### config.mk
export PLATFORM = ihp-sg13g2
export DESIGN_NAME = pet_needs_engine
export DESIGN_NICKNAME = d
export VERILOG_FILES = /design/src/rtl/pet_needs_engine_pkg.sv /design/src/rtl/need_channel.sv /design/src/rtl/pet_needs_engine.sv
export SDC_FILE = /design/constraint.sdc
export NUM_CORES = 1
export LEC_CHECK = 0
export ABC_AREA = 1
export BUFFER_PORTS_ARGS = -buffer_cell sg13g2_buf_4
export CORE_MARGIN = 22
export CORE_UTILIZATION = 55
export CTS_BUF_LIST = sg13g2_buf_8
export DETAILED_ROUTE_END_ITERATION = 12
export GPL_TIMING_DRIVEN = 0
export HOLD_SLACK_MARGIN = 0.05
export PLACE_DENSITY = 0.83
export SKIP_CTS_REPAIR_TIMING = 1
export SLEW_MARGIN = 20
export SYNTH_ARGS = -nofsm -noshare
export SYNTH_HDL_FRONTEND = slang
export SYNTH_HIERARCHICAL = 1
export SYNTH_SLANG_ARGS = --single-unit
### constraint.sdc
create_clock -name clk -period 3 [get_ports clk]
set_input_delay 0.3 -clock clk [delete_from_list [all_inputs] [get_ports clk]]
set_output_delay 0.3 -clock clk [all_outputs]
set_load 0.1 [all_outputs]
### src/rtl/pet_needs_engine_pkg.sv
// Shared encodings, decay-field extraction and saturating level arithmetic for the pet needs engine.
// Level math runs in a 9-bit space, which leaves at least one guard bit for any LVL_W up to 8.
`ifndef PET_DECAY_FIELD
`define PET_DECAY_FIELD(vec, idx) vec[8*(idx) +: 8]
`endif

package pet_needs_engine_pkg;

    typedef enum logic [1:0] {
        NEED_OK    = 2'd0,
        NEED_CRIT  = 2'd1,
        NEED_EMPTY = 2'd2
    } needState_t;

    typedef enum logic {
        ALIVE = 1'b0,
        DEAD  = 1'b1
    } lifeState_t;

    localparam int ARITH_W = 9;

    // Simultaneous inc and dec cancel out; otherwise step once and clamp to [0, maxLvl].
    function automatic logic [ARITH_W-1:0] satStep(
        input logic [ARITH_W-1:0] lvl,
        input logic               inc,
        input logic               dec,
        input logic [ARITH_W-1:0] maxLvl
    );
        logic [ARITH_W-1:0] res;
        res = lvl;
        if (inc && !dec) begin
            res = (lvl >= maxLvl) ? maxLvl : lvl + 9'd1;
        end else if (dec && !inc) begin
            res = (lvl == '0) ? '0 : lvl - 9'd1;
        end
        return res;
    endfunction

endpackage

### src/rtl/need_channel.sv
// One need meter: care edge detect, decay timer, saturating level and OK/CRITICAL/EMPTY state.
// Events land on the edge that sees them (1-cycle latency); no backpressure, kill blanks and locks the meter.
module need_channel
    import pet_needs_engine_pkg::*;
#(
    parameter int LVL_W    = 3,
    parameter int LVL_MAX  = 5,
    parameter int CRIT_LVL = 2,
    parameter int DECAY    = 1
) (
    input  logic             clk,
    input  logic             rst,
    input  logic             tick,
    input  logic             care,
    input  logic             kill,
    output logic [LVL_W-1:0] lvl,
    output logic             empty,
    output logic             crit
);

    localparam int                  DCNT_W    = (DECAY > 1) ? $clog2(DECAY) : 1;
    localparam logic [DCNT_W-1:0]   DCNT_LAST = DCNT_W'(DECAY - 1);
    localparam logic [ARITH_W-1:0]  MAX_A     = ARITH_W'(LVL_MAX);

    logic              careQ;
    logic [DCNT_W-1:0] decayCnt;
    logic [LVL_W-1:0]  level;
    logic              careRise;
    logic              decayHit;
    needState_t        state;

    assign careRise = care && !careQ;
    assign decayHit = tick && (decayCnt == DCNT_LAST);

    always_ff @(posedge clk or negedge rst) begin
        if (!rst) begin
            careQ    <= 1'b0;
            decayCnt <= '0;
            level    <= LVL_W'(LVL_MAX);
        end else begin
            careQ <= care;
            if (kill) begin
                decayCnt <= '0;
                level    <= '0;
            end else begin
                if (tick) begin
                    decayCnt <= decayHit ? '0 : decayCnt + DCNT_W'(1);
                end
                level <= LVL_W'(satStep(ARITH_W'(level), careRise, decayHit, MAX_A));
            end
        end
    end

    always_comb begin
        state = NEED_OK;
        if (level == '0) begin
            state = NEED_EMPTY;
        end else if (level <= LVL_W'(CRIT_LVL)) begin
            state = NEED_CRIT;
        end
    end

    assign lvl   = kill ? '0 : level;
    assign empty = (state == NEED_EMPTY);
    assign crit  = kill || (state != NEED_OK);

endmodule

### src/rtl/pet_needs_engine.sv
// Pet needs engine: shared tick prescaler, NUM_NEEDS decaying need meters, health penalty and ALIVE/DEAD FSM.
// Level updates visible one cycle after the event; no backpressure, inputs are sampled every cycle.
module pet_needs_engine
    import pet_needs_engine_pkg::*;
#(
    parameter int                     NUM_NEEDS            = 4,
    parameter int                     LVL_W                = 3,
    parameter int                     LVL_MAX              = 5,
    parameter int                     CRIT_LVL             = 2,
    parameter int                     CLK_PER_TICK         = 50000000,
    parameter logic [8*NUM_NEEDS-1:0] DECAY_VEC            = {8'd23, 8'd25, 8'd31, 8'd30},
    parameter int                     HEALTH_PENALTY_TICKS = 10
) (
    input  logic                       clk,
    input  logic                       rst,
    input  logic                       pause,
    input  logic [NUM_NEEDS-1:0]       care,
    input  logic                       heal,
    output logic [NUM_NEEDS*LVL_W-1:0] need_lvl,
    output logic [LVL_W-1:0]           health_lvl,
    output logic [NUM_NEEDS-1:0]       crit,
    output logic                       dead,
    output logic                       tick
);

    localparam int                 PS_W    = (CLK_PER_TICK > 1) ? $clog2(CLK_PER_TICK) : 1;
    localparam logic [PS_W-1:0]    PS_LAST = PS_W'(CLK_PER_TICK - 1);
    localparam int                 ACC_W   = $clog2(HEALTH_PENALTY_TICKS + 2);
    localparam logic [ARITH_W-1:0] MAX_A   = ARITH_W'(LVL_MAX);

    lifeState_t           life;
    lifeState_t           lifeNext;
    logic [PS_W-1:0]      psCnt;
    logic                 runPs;
    logic [ACC_W-1:0]     accCnt;
    logic [ACC_W-1:0]     accInc;
    logic [ACC_W-1:0]     accSum;
    logic [LVL_W-1:0]     health;
    logic                 healQ;
    logic                 healRise;
    logic                 penalty;
    logic                 anyEmpty;
    logic                 anyCrit;
    logic                 kill;
    logic [NUM_NEEDS-1:0] emptyVec;

    assign kill  = (life == DEAD);
    // A dead pet still keeps time, so pause only matters while alive.
    assign runPs = !pause || kill;

    always_ff @(posedge clk or negedge rst) begin
        if (!rst) begin
            psCnt <= '0;
            tick  <= 1'b0;
        end else begin
            tick <= runPs && (psCnt == PS_LAST);
            if (runPs) begin
                psCnt <= (psCnt == PS_LAST) ? '0 : psCnt + PS_W'(1);
            end
        end
    end

    for (genvar g = 0; g < NUM_NEEDS; g++) begin : gNeed
        need_channel #(
            .LVL_W    (LVL_W),
            .LVL_MAX  (LVL_MAX),
            .CRIT_LVL (CRIT_LVL),
            .DECAY    (int'(`PET_DECAY_FIELD(DECAY_VEC, g)))
        ) uNeed (
            .clk   (clk),
            .rst   (rst),
            .tick  (tick),
            .care  (care[g]),
            .kill  (kill),
            .lvl   (need_lvl[g*LVL_W +: LVL_W]),
            .empty (emptyVec[g]),
            .crit  (crit[g])
        );
    end

    assign anyEmpty = |emptyVec;
    assign anyCrit  = |crit;
    assign accInc   = anyEmpty ? ACC_W'(2) : (anyCrit ? ACC_W'(1) : '0);
    assign accSum   = accCnt + accInc;
    assign penalty  = tick && anyCrit && (accSum >= ACC_W'(HEALTH_PENALTY_TICKS));
    assign healRise = heal && !healQ && !kill;

    always_ff @(posedge clk or negedge rst) begin
        if (!rst) begin
            accCnt <= '0;
            health <= LVL_W'(LVL_MAX);
            healQ  <= 1'b0;
        end else begin
            healQ <= heal;
            if (!kill) begin
                if (tick) begin
                    accCnt <= (penalty || !anyCrit) ? '0 : accSum;
                end
                health <= LVL_W'(satStep(ARITH_W'(health), healRise, penalty, MAX_A));
            end
        end
    end

    always_ff @(posedge clk or negedge rst) begin
        if (!rst) begin
            life <= ALIVE;
        end else begin
            life <= lifeNext;
        end
    end

    always_comb begin
        lifeNext = life;
        case (life)
            ALIVE: if (penalty && !healRise && (health == LVL_W'(1))) lifeNext = DEAD;
            DEAD:  lifeNext = DEAD;
            default: lifeNext = ALIVE;
        endcase
    end

    assign dead       = kill;
    assign health_lvl = kill ? '0 : health;

endmodule

==> results of run 1 <==
## power groups by stage
stage               sequential (mW)  clock (mW)  combinational [mW]
floorplan                      1.27           0             0.00671
CTS                            1.26       0.691              0.0296
finish                         1.26       0.679              0.0292
detailed placement             1.27           0              0.0294
global route                   1.26       0.727              0.0321
global placement               1.27           0              0.0247
## cells by family after synthesis
group           Yosys count  synth area share
buf+inv                  61           0.05009
xor+xnor                 19           0.03885
flops                    72            0.4968
simple gates            275            0.3302
compound gates           65           0.08407
## per-layer routing
layer / global-route usage / vias up
Metal1: - / 1795
Metal2: 0.1797 / 1483
Metal3: 0.09584 / 75
Metal4: 0.0005650 / 0
Metal5: 0 / -
## synthesized netlist by cell type (all sizes together)
cell / count
o21ai: 29
and2: 6
nor2: 79
nand2: 103
nand4: 9
buf: 1
nand3b: 3
xor2: 5
a22oi: 2
nor4: 2
nand3: 24
a21o: 1
or2: 2
nand2b: 8
inv: 60
xnor2: 14
nor2b: 17
and3: 1
nor3: 21
a21oi: 33
dfrbpq: 72
## cell usage in the layout, fill, tap and decap left out, types with 21 or more instances in the layout
cell type | Yosys | final
sg13g2_nand2_1 | 82 | 82
sg13g2_dfrbpq_1 | 72 | 72
sg13g2_nor2_1 | 69 | 69
sg13g2_inv_1 | 53 | 61
sg13g2_a21oi_1 | 33 | 33
sg13g2_o21ai_1 | 29 | 29
sg13g2_buf_4 | 0 | 28
sg13g2_nand3_1 | 24 | 24
sg13g2_nand2_2 | 21 | 21
sg13g2_buf_1 | 0 | 21
## final cells by class
cell class,count,area (um^2)
sequential,72,3527
multi-input combinational,359,3217
clock buffer,17,401.0
buffer,1,9.072
inverter,60,346.6
timing repair buffer,49,558.8
clock inverter,8,43.55
fill,644,4315
## registers in the layout (all words and copies together) (netlist names)
name                  cells
accCnt                    4
dead                      1
gNeed.uNeed/careQ         4
gNeed.uNeed/decayCnt     20
gNeed.uNeed/level        12
healQ                     1
health                    3
psCnt                    26
tick                      1
## worst min-delay path by stage
| stage | endpoint | from | cells past startpoint | slack [ns] |
|---|---|---|---|---|
| global route | healQ | heal | 1 | 0.14 |
| CTS | gNeed[0].uNeed/careQ | care[0] | 1 | 0.15 |
| detailed placement | psCnt[19] | psCnt[19] | 2 | 0.28 |
| floorplan | psCnt[19] | psCnt[19] | 2 | 0.26 |
| finish | gNeed[0].uNeed/careQ | care[0] | 1 | 0.17 |
| global placement | psCnt[19] | psCnt[19] | 2 | 0.27 |
==> reports/summary.md, run 1 <==
STA puts the critical path data arrival time at 2.37 ns. Area of all placed cells without fillers: 8103 um^2. The post-detailed-route DRC marker count is 0.

Traced cell by cell, the critical path runs through buf_1 -> buf_1 -> buf_2 -> buf_1 -> inv_1 -> nand2_1 -> nor2_1 -> nand2_1 -> nand2_1 -> nand2_2 -> nand3_1 -> nand2_1 -> nand2_1 -> nand2_1 -> nor2_1 -> nand2_1 -> nand2_1 -> nand2_1 -> inv_1 -> nand2_1 -> nand2_1. The tools report the well tap count as 0. Clock-pin slew was measured on the worst setup and hold paths at 0.03 ns. The cell that appears most often on the critical path is sg13g2_nand2_1. In this run the worst setup path begins at dead.

Together, buffers and inverters on the worst path number 6. In the routed layout, each cell is associated on average with a via count of 5.924. The run gives 0 as the initial antenna violation count. The root buffer cell chosen for the clock tree is sg13g2_buf_8. The final layout contains 568 nets.

After global routing the overflow that remains totals 0. The total of buffers placed on input and output ports came out at 28. The run gives 375 um as the routed length on Metal4.

In this run the cell area of the synthesized design comes to 7100 um^2. The maximum number of pins on one net before global-route repair came out at 17. Counting flops and latches in the post-synthesis netlist gives 72. The final reports fail on fanout limit. The number of max-slew violations in the final report was 0. The fraction of layout instances using a drive strength above 1 was 0.1608. The sequential fraction of the synthesis area is 0.4968. The core region is 12420 um^2. The tools report the sum of net half-perimeters after detailed placement as 8755 um. The share of the synthesized area in the top cell type came out at 0.4968.

Grouping stages by cell kind, the critical path spends the most delay in simple AND/OR/NAND/NOR gates. The logic gate share of total power was 0.015; the number of distinct standard cells referenced by the synthesized netlist was 27. Clock tree synthesis inserted a total of 17 buffers. The endpoint identified for the worst register-to-register timing path is health[1].

The tools report the number of instances in the placed design as 541. The tools report the number of max-fanout violations in the final report as 1. The number of global-route vias before repair was 3324; the number of warnings reported in the yosys synthesis log was 7.

The number of buffers on the longest clock path was 2. Signal routing reaches up to Metal4. The tools report the worst setup slack after layout as 0.7360 ns.

For the normalized max-slew margin, the log shows 0.8947. Internal portion of total power: 1.690 mW. Setup violations remaining at the end of the flow were counted as 0. The run gives 4 as the number of search-and-repair iterations in the first detailed-routing pass. The number of placement rows came out at 29. Dividing total power by cell area gives a power density of 243.0 nW/um^2. In this run the critical register-to-register path is launched from dead. After synthesis, the mean cell area works out to 14.43 um^2. For the Metal3 wire length, the log shows 4606 um. Max-cap violations in this run came to 0.

29 I/O pins were placed. Across the VDD grid, the largest voltage drop is 3793 uV. TritonCTS built the clock tree. The worst register-to-register path has a setup slack of 0.74 ns.

Timing-limited maximum frequency: 441.7 MHz. The tools report the initial core utilization as 0.5717. The tools report the pre-CTS setup slack as 0.7121 ns. The first-pass GRT wire length was 19120 um; the floorplan die area was 24840 um^2. The clock share of power was 0.345; the die span in x was 157.6 um. The count of non-filler cells in the finished layout was 566; the cell count of the worst reg-to-reg path was 21.

The cell type with the highest aggregate area in the netlist is sg13g2_dfrbpq_1. The insertion delay of the later-clocked pin in the worst-skew pair was 0.23 ns. The end-of-flow core utilization was 0.6525.

The critical path class was register to register. The worst hold path belongs to the class input port to register. Summed over all cells, the static leakage comes to 310.0 nW.

The synthesis-to-layout area growth came out at 14.13%. The tightest hold path in the finished design has a slack of 0.1653 ns. The delay of the slowest cell on the worst path is 0.17 ns, and the synthesized netlist cell count is 492. Summed over all nets, the switching power comes to 0.2789 mW. The mean routed wirelength per cell works out to 19.95 um. By area the synthesized netlist is led by sg13g2_dfrbpq_1, sg13g2_nand2_1, sg13g2_nor2_1. STA puts the critical path data required time at 3.11 ns. The remaining antenna violation count after routing was 0. The launching element type of the critical path was a register.

The tools report the global-route usage over all layers as 0.06641. For the final count of hold timing violations, the log shows 0. Of all nets on the critical path, the largest fanout is 8.

The total power draw is 1.969 mW, and the instance count on the critical path is 21. For the via count, the log shows 3353. For this design, the sink count on the clock tree is 72. Setup repair after global routing left no endpoint under its margin.

0 antenna diodes ended up in the layout. Following the worst setup path forward leads to its endpoint at health[1]. The congestion estimate from routability-driven global placement came to 0.4592. The flow ran to the end, but the final reports show violations. The die height works out to 157.6 um. When the netlist entered floorplanning its net count stood at 500. The H-tree was split into 4 levels. The clock skew is 0.005318 ns. Summed over all failing endpoints, the final setup total negative slack is 0 ns. The detailed router finished its first iteration with 215 violations. The fraction of the cycle the final worst path needs is 0.7547, and the cell area reported after detailed placement is 7659 um^2.

The fraction of power consumed by sequential logic came out at 0.641. The transition time of the tightest slew-check pin is 0.2641 ns, and the net switching fraction of the power is 0.1416. The tools report the kind of capture point of the worst setup path as a register.

The slowest stage of the critical path is the sg13g2_buf_1 cell. The wire length on Metal2 was 6307 um. The routed design has 11290 um of wire. Counting I/O delays and the setup requirement, the final critical path takes 2.264 ns.
No activity file was read; power rests on OpenSTA's default activity.
==> run 2: changes to the inputs <==
--- a/config.mk
+++ b/config.mk
@@ -5,7 +5,7 @@
 export SDC_FILE = /design/constraint.sdc
 export NUM_CORES = 1
 export LEC_CHECK = 0
-export ABC_AREA = 1
+export ABC_AREA = 0
 export BUFFER_PORTS_ARGS = -buffer_cell sg13g2_buf_4
 export CORE_MARGIN = 22
 export CORE_UTILIZATION = 55
==> constraint.sdc (replaced) <==
create_clock -name clk -period 2.4 [get_ports clk]
set_input_delay 0.24 -clock clk [delete_from_list [all_inputs] [get_ports clk]]
set_output_delay 0.24 -clock clk [all_outputs]
set_load 0.1 [all_outputs]
==> run 2 against run 1 <==
The flow still finishes with violations (fanout limit). Count of clock-buffer cells in the layout did not move. Global-route usage rose by 0.35 points. Sequential share of layout area fell by 1.4 points. Clock power rose by 25%. Sequential cell count did not move. Power rose by 39%.
==> reports/summary.md, run 2 <==
The number of clock sinks was 72 (unchanged); the worst supply voltage drop on vdd was 3380 uV (-11%). DRC violation total after the first TritonRoute iteration: 195 (-9.3%). The final net count was 544 (-4.2%). For the number of distinct standard cells referenced by the synthesized netlist, the log shows 33 (+22%).

The initial antenna violation count is 0 (unchanged). The maximum fanout along the worst path was 8 (unchanged); the global-route usage over all layers was 0.06992 (+0.003508). The sequential fraction of the synthesis area was 0.4857 (-0.01115); the initial core utilization was 0.5583 (-0.01344). The power per standard cell area was 327.9 nW/um^2 (+35%); the total of buffers placed on input and output ports was 28 (unchanged). The floorplan die area is 25250 um^2 (+1.7%).

The flip-flop count of the largest register, all copies and words added is 26 (unchanged). Ranked by total cell area, the synthesized netlist is headed by sg13g2_dfrbpq_1, sg13g2_nor2_1, sg13g2_o21ai_1. Number of global-route vias before repair: 3564 (+7.2%).

The sum of net half-perimeters after detailed placement came out at 9318 um (+6.4%). Leaving out fill and tap cells, the most frequent cells in the layout are sg13g2_dfrbpq_1, sg13g2_nor2_1, sg13g2_buf_1. The clock skew came out at 0.004660 ns (-0.0006576 ns). The net count of the mapped netlist is 462 (-7.6%), and the total of flip-flops plus latches after synthesis is 72 (unchanged). The run gives 337.8 nW (+9.0%) as the leakage power figure. The instance count along the most critical hold path came out at 1 (unchanged). Number of max-slew violations in the final report: 0 (unchanged). CTS placed an instance of sg13g2_buf_8 at the clock tree root. The critical path class is register to register. The run gives 2.291 mW (+36%) as the internal portion of total power. The mean routed wirelength per cell is 23.57 um (+18%). Post-layout minimum cycle time: 2.157 ns (-0.1074 ns).

The insertion delay of the later-clocked pin in the worst-skew pair was 0.23 ns (about the same); the synthesis-to-layout area growth was 15.29%. The boundary pin count came out at 29 (unchanged). The area of the mapped netlist was 7263 um^2 (+2.3%). The run gives 8373 um^2 (+3.3%) as the area of all placed cells without fillers. Setup repair after global routing left no endpoint under its margin. The total grt overflow is 0 (unchanged), and the number of buffers on the longest clock path is 2 (unchanged). Final sum of negative setup slack: 0 ns (unchanged).

The run gives 454 (-7.7%) as the synthesized netlist cell count. For the number of search-and-repair iterations in the first detailed-routing pass, the log shows 4 (unchanged). The setup violation total in the final timing report was 0 (unchanged). The run gives 12780 um (+13%) as the total wire length after detailed routing.

TritonCTS built the clock tree. In this run the critical register-to-register path is captured at health[1]. The number of filler cells placed in the layout came out at 648 (+0.62%). Die height: 158.9 um (+0.82%). Leading cell type in the layout, fill and taps excluded: sg13g2_dfrbpq_1.

The fraction of power consumed by sequential logic is 0.632 (-0.009). The logic gate share of total power came out at 0.058 (+0.043). The biggest area contributor in the post-synthesis netlist is sg13g2_dfrbpq_1. The register with the most flip-flops in the final layout is psCnt. The tools report the clock share of power as 0.310 (-0.035). The required time at the endpoint of the critical path came out at 2.51 ns (-0.60 ns).

Final count of hold timing violations: 0 (unchanged). The run gives 3613 (+7.8%) as the via count. The flow ran to the end, but the final reports show violations.

The largest registers in the layout are psCnt (26), gNeed.uNeed/decayCnt (20), gNeed.uNeed/level (12). The first-pass GRT wire length is 21210 um (+11%), and the number of warnings reported in the yosys synthesis log is 7 (unchanged). The path with the worst hold slack has its endpoint at gNeed[2].uNeed/careQ. The tools report the kind of capture point of the worst setup path as a register. The number of maximum-capacitance violations is 0 (unchanged). The fraction of the cycle the final worst path needs was 0.8986 (+0.1439). sg13g2_dfrbpq_1 is the most common cell in the netlist. The run gives 30 (+3.4%) as the number of placement rows.

The commonest cells after synthesis are sg13g2_dfrbpq_1, sg13g2_nor2_1, sg13g2_nand2_1, sg13g2_o21ai_1, sg13g2_nor3_1. The final reports fail on fanout limit. The switching power total came out at 0.4547 mW (+63%). The tools report the routability congestion estimate as 0.4926 (+7.3%).

The commonest register cell after synthesis is sg13g2_dfrbpq_1. The tools report the critical path arrival as 2.27 ns (-0.10 ns). The cell count of the worst reg-to-reg path is 11 (-48%).

The well tap count was 0 (unchanged). The startpoint identified for the worst register-to-register timing path is dead. Maximum level of the CTS H-tree: 4 (unchanged). The tools report the maximum number of pins on one net before global-route repair as 17 (unchanged).

The total power draw is 2.746 mW (+39%), and the net switching fraction of the power is 0.1656 (+0.02396). The slack of the worst reg-to-reg path was 0.24 ns (-0.49 ns); the cell area reported after detailed placement was 7923 um^2 (+3.5%). The fraction of layout instances using a drive strength above 1 was 0.1125 (-0.04823). The worst hold path startpoint was care[2]. The clock-pin transition on the worst setup and hold timing paths was 0.03 ns (about the same).

For the post-detailed-route DRC marker count, the log shows 0 (unchanged). The average vias per placed instance came out at 6.666 (+13%). The transition time of the tightest slew-check pin was 0.3413 ns (+0.07724 ns); the floorplan core area was 13010 um^2 (+4.8%). Antenna cell count: 0 (unchanged). The number of buffers created by CTS was 17 (unchanged); the die span in x was 158.9 um (+0.82%). The timing-limited maximum frequency was 463.7 MHz (+5.0%); the share of the synthesized area in the top cell type was 0.4857 (-0.01115). The tools report the normalized max-slew margin as 0.8639 (-0.03080).

The launching element type of the critical path was a register. The remaining antenna violation count after routing came out at 0 (unchanged). The synthesized area per cell works out to 16.00 um^2 (+11%). The number of max-fanout violations in the final report is 1 (unchanged).

The class of the worst hold path was input port to register.
[run 2: cell count changes in the layout (fill, tap and decap cells not counted), moves of 13 or more]
cell	before	now
sg13g2_nor2_1	69	49
sg13g2_nand2_1	82	36
sg13g2_inv_1	61	32
sg13g2_a21oi_1	33	20
sg13g2_nand2_2	21	0
sg13g2_xor2_1	5	18
sg13g2_buf_1	21	43
[run 2: cells by family (layout without fill, tap and decap cells)]
logic type,count (synthesis),count (layout),share of synthesized area
xor gates and xnor gates,36,36,0.07195
buffers and inverters,37,125,0.03697
AOI/OAI and AO/OA,86,86,0.1249
and+or+nand+nor,223,223,0.2806
DFF,72,72,0.4857
[run 2: cell type report]
| cell class | count | area (um^2) | area share |
|---|---|---|---|
| Buffer | 13 | 137.9 | 0.01647 |
| Multi-Input combinational cell | 345 | 3473 | 0.4147 |
| Clock inverter | 8 | 43.55 | 0.005200 |
| Clock buffer | 17 | 401.0 | 0.04789 |
| Inverter | 24 | 130.6 | 0.01560 |
| Sequential cell | 72 | 3527 | 0.4212 |
| Timing Repair Buffer | 63 | 660.4 | 0.07887 |
[run 2: power groups by stage]
stage	Combinational [mW]	Sequential (mW)	Clock, mW
floorplan	0.106	1.74	0
global placement	0.147	1.75	0
detailed placement	0.161	1.75	0
CTS	0.161	1.74	0.868
global route	0.174	1.74	0.909
finish	0.160	1.74	0.851
[run 2: stage by stage]
stage / setup slack [ns] / hold slack [ns] / utilization / cells
CTS: 0.1947 / 0.09295 / 0.6432 / 542
global placement: 0.4864 / 0.2686 / 0.5895 / 482
detailed placement: 0.2179 / 0.2791 / 0.6091 / 517
floorplan: 0.001752 / 0.2590 / - / 454
finish: 0.2433 / 0.1042 / 0.6437 / 542
global route: 0.03290 / 0.07861 / 0.6437 / 542
[run 2: worst max-delay path, stage by stage, from the launching register on]
cell	delay, ns
sg13g2_dfrbpq_1	0.17
sg13g2_buf_1	0.17
sg13g2_buf_1	0.22
sg13g2_buf_1	0.13
sg13g2_buf_1	0.17
sg13g2_a21o_1	0.16
sg13g2_or4_1	0.18
sg13g2_nand2_1	0.10
sg13g2_a221oi_1	0.31
sg13g2_nand2_1	0.18
sg13g2_a21o_1	0.14
sg13g2_a21o_1	0.11
[run 2: metal layers]
layer   part of all wire  GRT usage  wire length, um
Metal5                 0          0                0
Metal4             0.046   0.002508              582
Metal3              0.41     0.1006             5234
Metal2              0.54     0.1877             6959
[run 2: how the worst max path moves through the flow]
stage                     from  slack [ns]  depth (start not counted)        end
after CTS                 dead        0.19                         11  accCnt[1]
after detailed placement  dead        0.22                         11  accCnt[1]
final                     dead        0.24                         11  health[1]
after floorplan           dead       0.002                          9  accCnt[0]
after global routing      dead        0.03                         11  health[1]
after global placement    dead        0.49                          9  accCnt[1]
==> run 3: changes to the inputs <==
--- a/config.mk
+++ b/config.mk
@@ -14,6 +14,7 @@
 export GPL_TIMING_DRIVEN = 0
 export HOLD_SLACK_MARGIN = 0.05
 export PLACE_DENSITY = 0.83
+export RECOVER_POWER = 50
 export SKIP_CTS_REPAIR_TIMING = 1
 export SLEW_MARGIN = 20
 export SYNTH_ARGS = -nofsm -noshare
==> run 3 against run 2 <==
The run still ends with fanout limit unresolved. Register-to-register slack barely moved. Cell count did not move. Via count fell by 0.19%. Critical path type unchanged. Largest cell class unchanged. Largest power group unchanged.
==> reports/summary.md, run 3 (synthesis gave the netlist of run 2 again) <==
The flip-flop count of the largest register, all copies and words added is 26 (unchanged). The timing-limited maximum frequency came out at 463.7 MHz (about the same). TritonCTS built the clock tree. The number of buffers created by CTS came out at 17 (unchanged). Compared with the post-synthesis result, the final layout area differs by 15.09%.

On the critical path the largest part of the delay comes from compound AO/OA/AOI/OAI gates. The minimum hold slack is 0.1311 ns (+0.02695 ns), and the total wire length after detailed routing is 12770 um (about the same). STA classifies the critical path endpoint as a register. For the number of global-route vias before repair, the log shows 3564 (unchanged). For the global-route usage over all layers, the log shows 0.06992 (unchanged). The post-layout minimum cycle time was 2.156 ns (-0.0002530 ns).

The clock skew was 0.004657 ns (-0.000003070 ns). Walking the worst path, the cells encountered are buf_1 -> buf_1 -> buf_1 -> buf_1 -> a21o_1 -> or4_1 -> nand2_1 -> a221oi_1 -> nand2_1 -> a21o_1 -> a21o_1. The tools report the area of all placed cells without fillers as 8359 um^2 (-0.17%).

The tools report the number of search-and-repair iterations in the first detailed-routing pass as 4 (unchanged). Number of maximum-capacitance violations: 0 (unchanged). The power per standard cell area is 328.4 nW/um^2 (+0.15%). The via count was 3606 (-0.19%); the required time at the endpoint of the critical path was 2.51 ns (about the same). The mean routed wirelength per cell came out at 23.56 um (about the same). The logs give 185 (-5.1%) for the DRC violation total after the first TritonRoute iteration and 9318 um (unchanged) for the sum of net half-perimeters after detailed placement.

The run gives 0 (unchanged) as the number of max-slew violations in the final report. The final reports fail on fanout limit. The maximum level of the CTS H-tree is 4 (unchanged). For the number of placement rows, the log shows 30 (unchanged). For the floorplan die area, the log shows 25250 um^2 (unchanged).

The run gives 13010 um^2 (unchanged) as the floorplan core area. The clock-pin transition on the worst setup and hold timing paths was 0.03 ns (about the same). The tools report the antenna cell count as 0 (unchanged).

The leading cell type in the layout, fill and taps excluded was sg13g2_dfrbpq_1. The cell area reported after detailed placement is 7923 um^2 (unchanged). The normalized max-slew margin was 0.8326 (-0.03131). Routability congestion estimate: 0.4926 (unchanged).

The tools report the post-detailed-route DRC marker count as 0 (unchanged). The initial core utilization was 0.5583 (unchanged); the fraction of the cycle the final worst path needs was 0.8985 (about the same). The total grt overflow is 0 (unchanged), and the initial antenna violation count is 0 (unchanged).

The instance count along the most critical hold path came out at 1 (unchanged). The average vias per placed instance is 6.653 (-0.19%), and the number of buffers on the longest clock path is 2 (unchanged). For this design, the slowest cell found on the critical path is sg13g2_a221oi_1. Setup repair after global routing left no endpoint under its margin. The delay of the slowest cell on the worst path came out at 0.31 ns (about the same). Final sum of negative setup slack: 0 ns (unchanged). The largest registers in the layout are psCnt (26), gNeed.uNeed/decayCnt (20), gNeed.uNeed/level (12). The critical path class was register to register.

The cell sitting at the root of the clock tree is a sg13g2_buf_8. In this design, the critical path's most frequently occurring cell is sg13g2_buf_1. The cell count of the worst reg-to-reg path was 11 (unchanged).

The final net count was 544 (unchanged). In the layout the commonest cells are sg13g2_dfrbpq_1, sg13g2_nor2_1, sg13g2_buf_1. The die height is 158.9 um (unchanged), and the end-of-flow core utilization is 0.6425 (-0.001116). Final count of hold timing violations: 0 (unchanged). The boundary pin count was 29 (unchanged); the fraction of layout instances using a drive strength above 1 was 0.09963 (-0.01292). The run gives 337.3 nW (-0.13%) as the leakage power figure. Number of clock sinks: 72 (unchanged). The die span in x works out to 158.9 um (unchanged).

Counting flops per register, the top entry is psCnt. The tools report the worst supply voltage drop on vdd as 3380 uV (unchanged). The tools report the critical path arrival as 2.27 ns (about the same). The maximum number of pins on one net before global-route repair came out at 17 (unchanged). The run finished, with violations left. The well tap count is 0 (unchanged), and the maximum fanout along the worst path is 8 (unchanged).

The launching element type of the critical path is a register. Number of max-fanout violations in the final report: 1 (unchanged). The first-pass GRT wire length was 21210 um (unchanged); the sum of buffers and inverters on the critical path was 4 (unchanged). Total of buffers placed on input and output ports: 28 (unchanged).

The insertion delay of the later-clocked pin in the worst-skew pair was 0.23 ns (about the same); the setup violation total in the final timing report was 0 (unchanged). The transition time of the tightest slew-check pin came out at 0.4198 ns (+0.07851 ns). The class of the worst hold path is input port to register. The remaining antenna violation count after routing is 0 (unchanged), and the instance count on the critical path is 11 (unchanged).
## run 3: cell count changes in the layout (fill, tap and decap cells not counted), sizes merged
cell,previous run,this run
dlygate4sd2,0,5
buf,93,88
## run 3: area by class of cell
type                            count  area, um^2
Buffer                             13       137.9
Clock buffer                       17       401.0
Clock inverter                      8       43.55
Fill cell                         650        4650
Inverter                           24       130.6
Multi-Input combinational cell    345        3473
Sequential cell                    72        3527
Timing Repair Buffer               63       645.9
## run 3: worst paths after layout
kind	slack, ns	to	startpoint
worst max-delay path	0.24	health[1]	dead
worst min-delay path	0.13	gNeed[0].uNeed/careQ	care[0]
worst max register to register	0.24	health[1]	dead
worst min register to register	0.28	psCnt[1]	psCnt[1]
max in group asynchronous	1.22	gNeed[1].uNeed/careQ	rst
min in group asynchronous	0.60	gNeed[1].uNeed/level[2]	rst
## run 3: worst register-to-register path, stage by stage (launching register included)
cell	delay (ns)
sg13g2_dfrbpq_1	0.17
sg13g2_buf_1	0.16
sg13g2_buf_1	0.22
sg13g2_buf_1	0.14
sg13g2_buf_1	0.17
sg13g2_a21o_1	0.16
sg13g2_or4_1	0.18
sg13g2_nand2_1	0.10
sg13g2_a221oi_1	0.31
sg13g2_nand2_1	0.18
sg13g2_a21o_1	0.14
sg13g2_a21o_1	0.11
## run 3: power breakdown
part | internal, mW | total (mW) | switching [mW]
registers | 1.70 | 1.74 | 0.0363
clock network | 0.524 | 0.852 | 0.327
logic | 0.0663 | 0.159 | 0.0922
total | 2.29 | 2.75 | 0.455
## run 3: through the flow
step	total power [mW]	setup WS, ns	instances
5_1_grt	2.823	0.04346	542
3_5_place_dp	1.909	0.2179	517
3_3_place_gp	1.894	0.4864	482
6_report	2.745	0.2436	542
4_1_cts	2.765	0.1947	542
2_1_floorplan	1.847	0.001752	454
## run 3: routing by layer
| layer | vias to the layer above | track usage | wire (um) |
|---|---|---|---|
| Metal5 | - | 0 | 19 |
| Metal1 | 1828 | - | - |
| Metal3 | 116 | 0.1006 | 5209 |
| Metal2 | 1660 | 0.1877 | 6944 |
| Metal4 | 2 | 0.002508 | 596 |
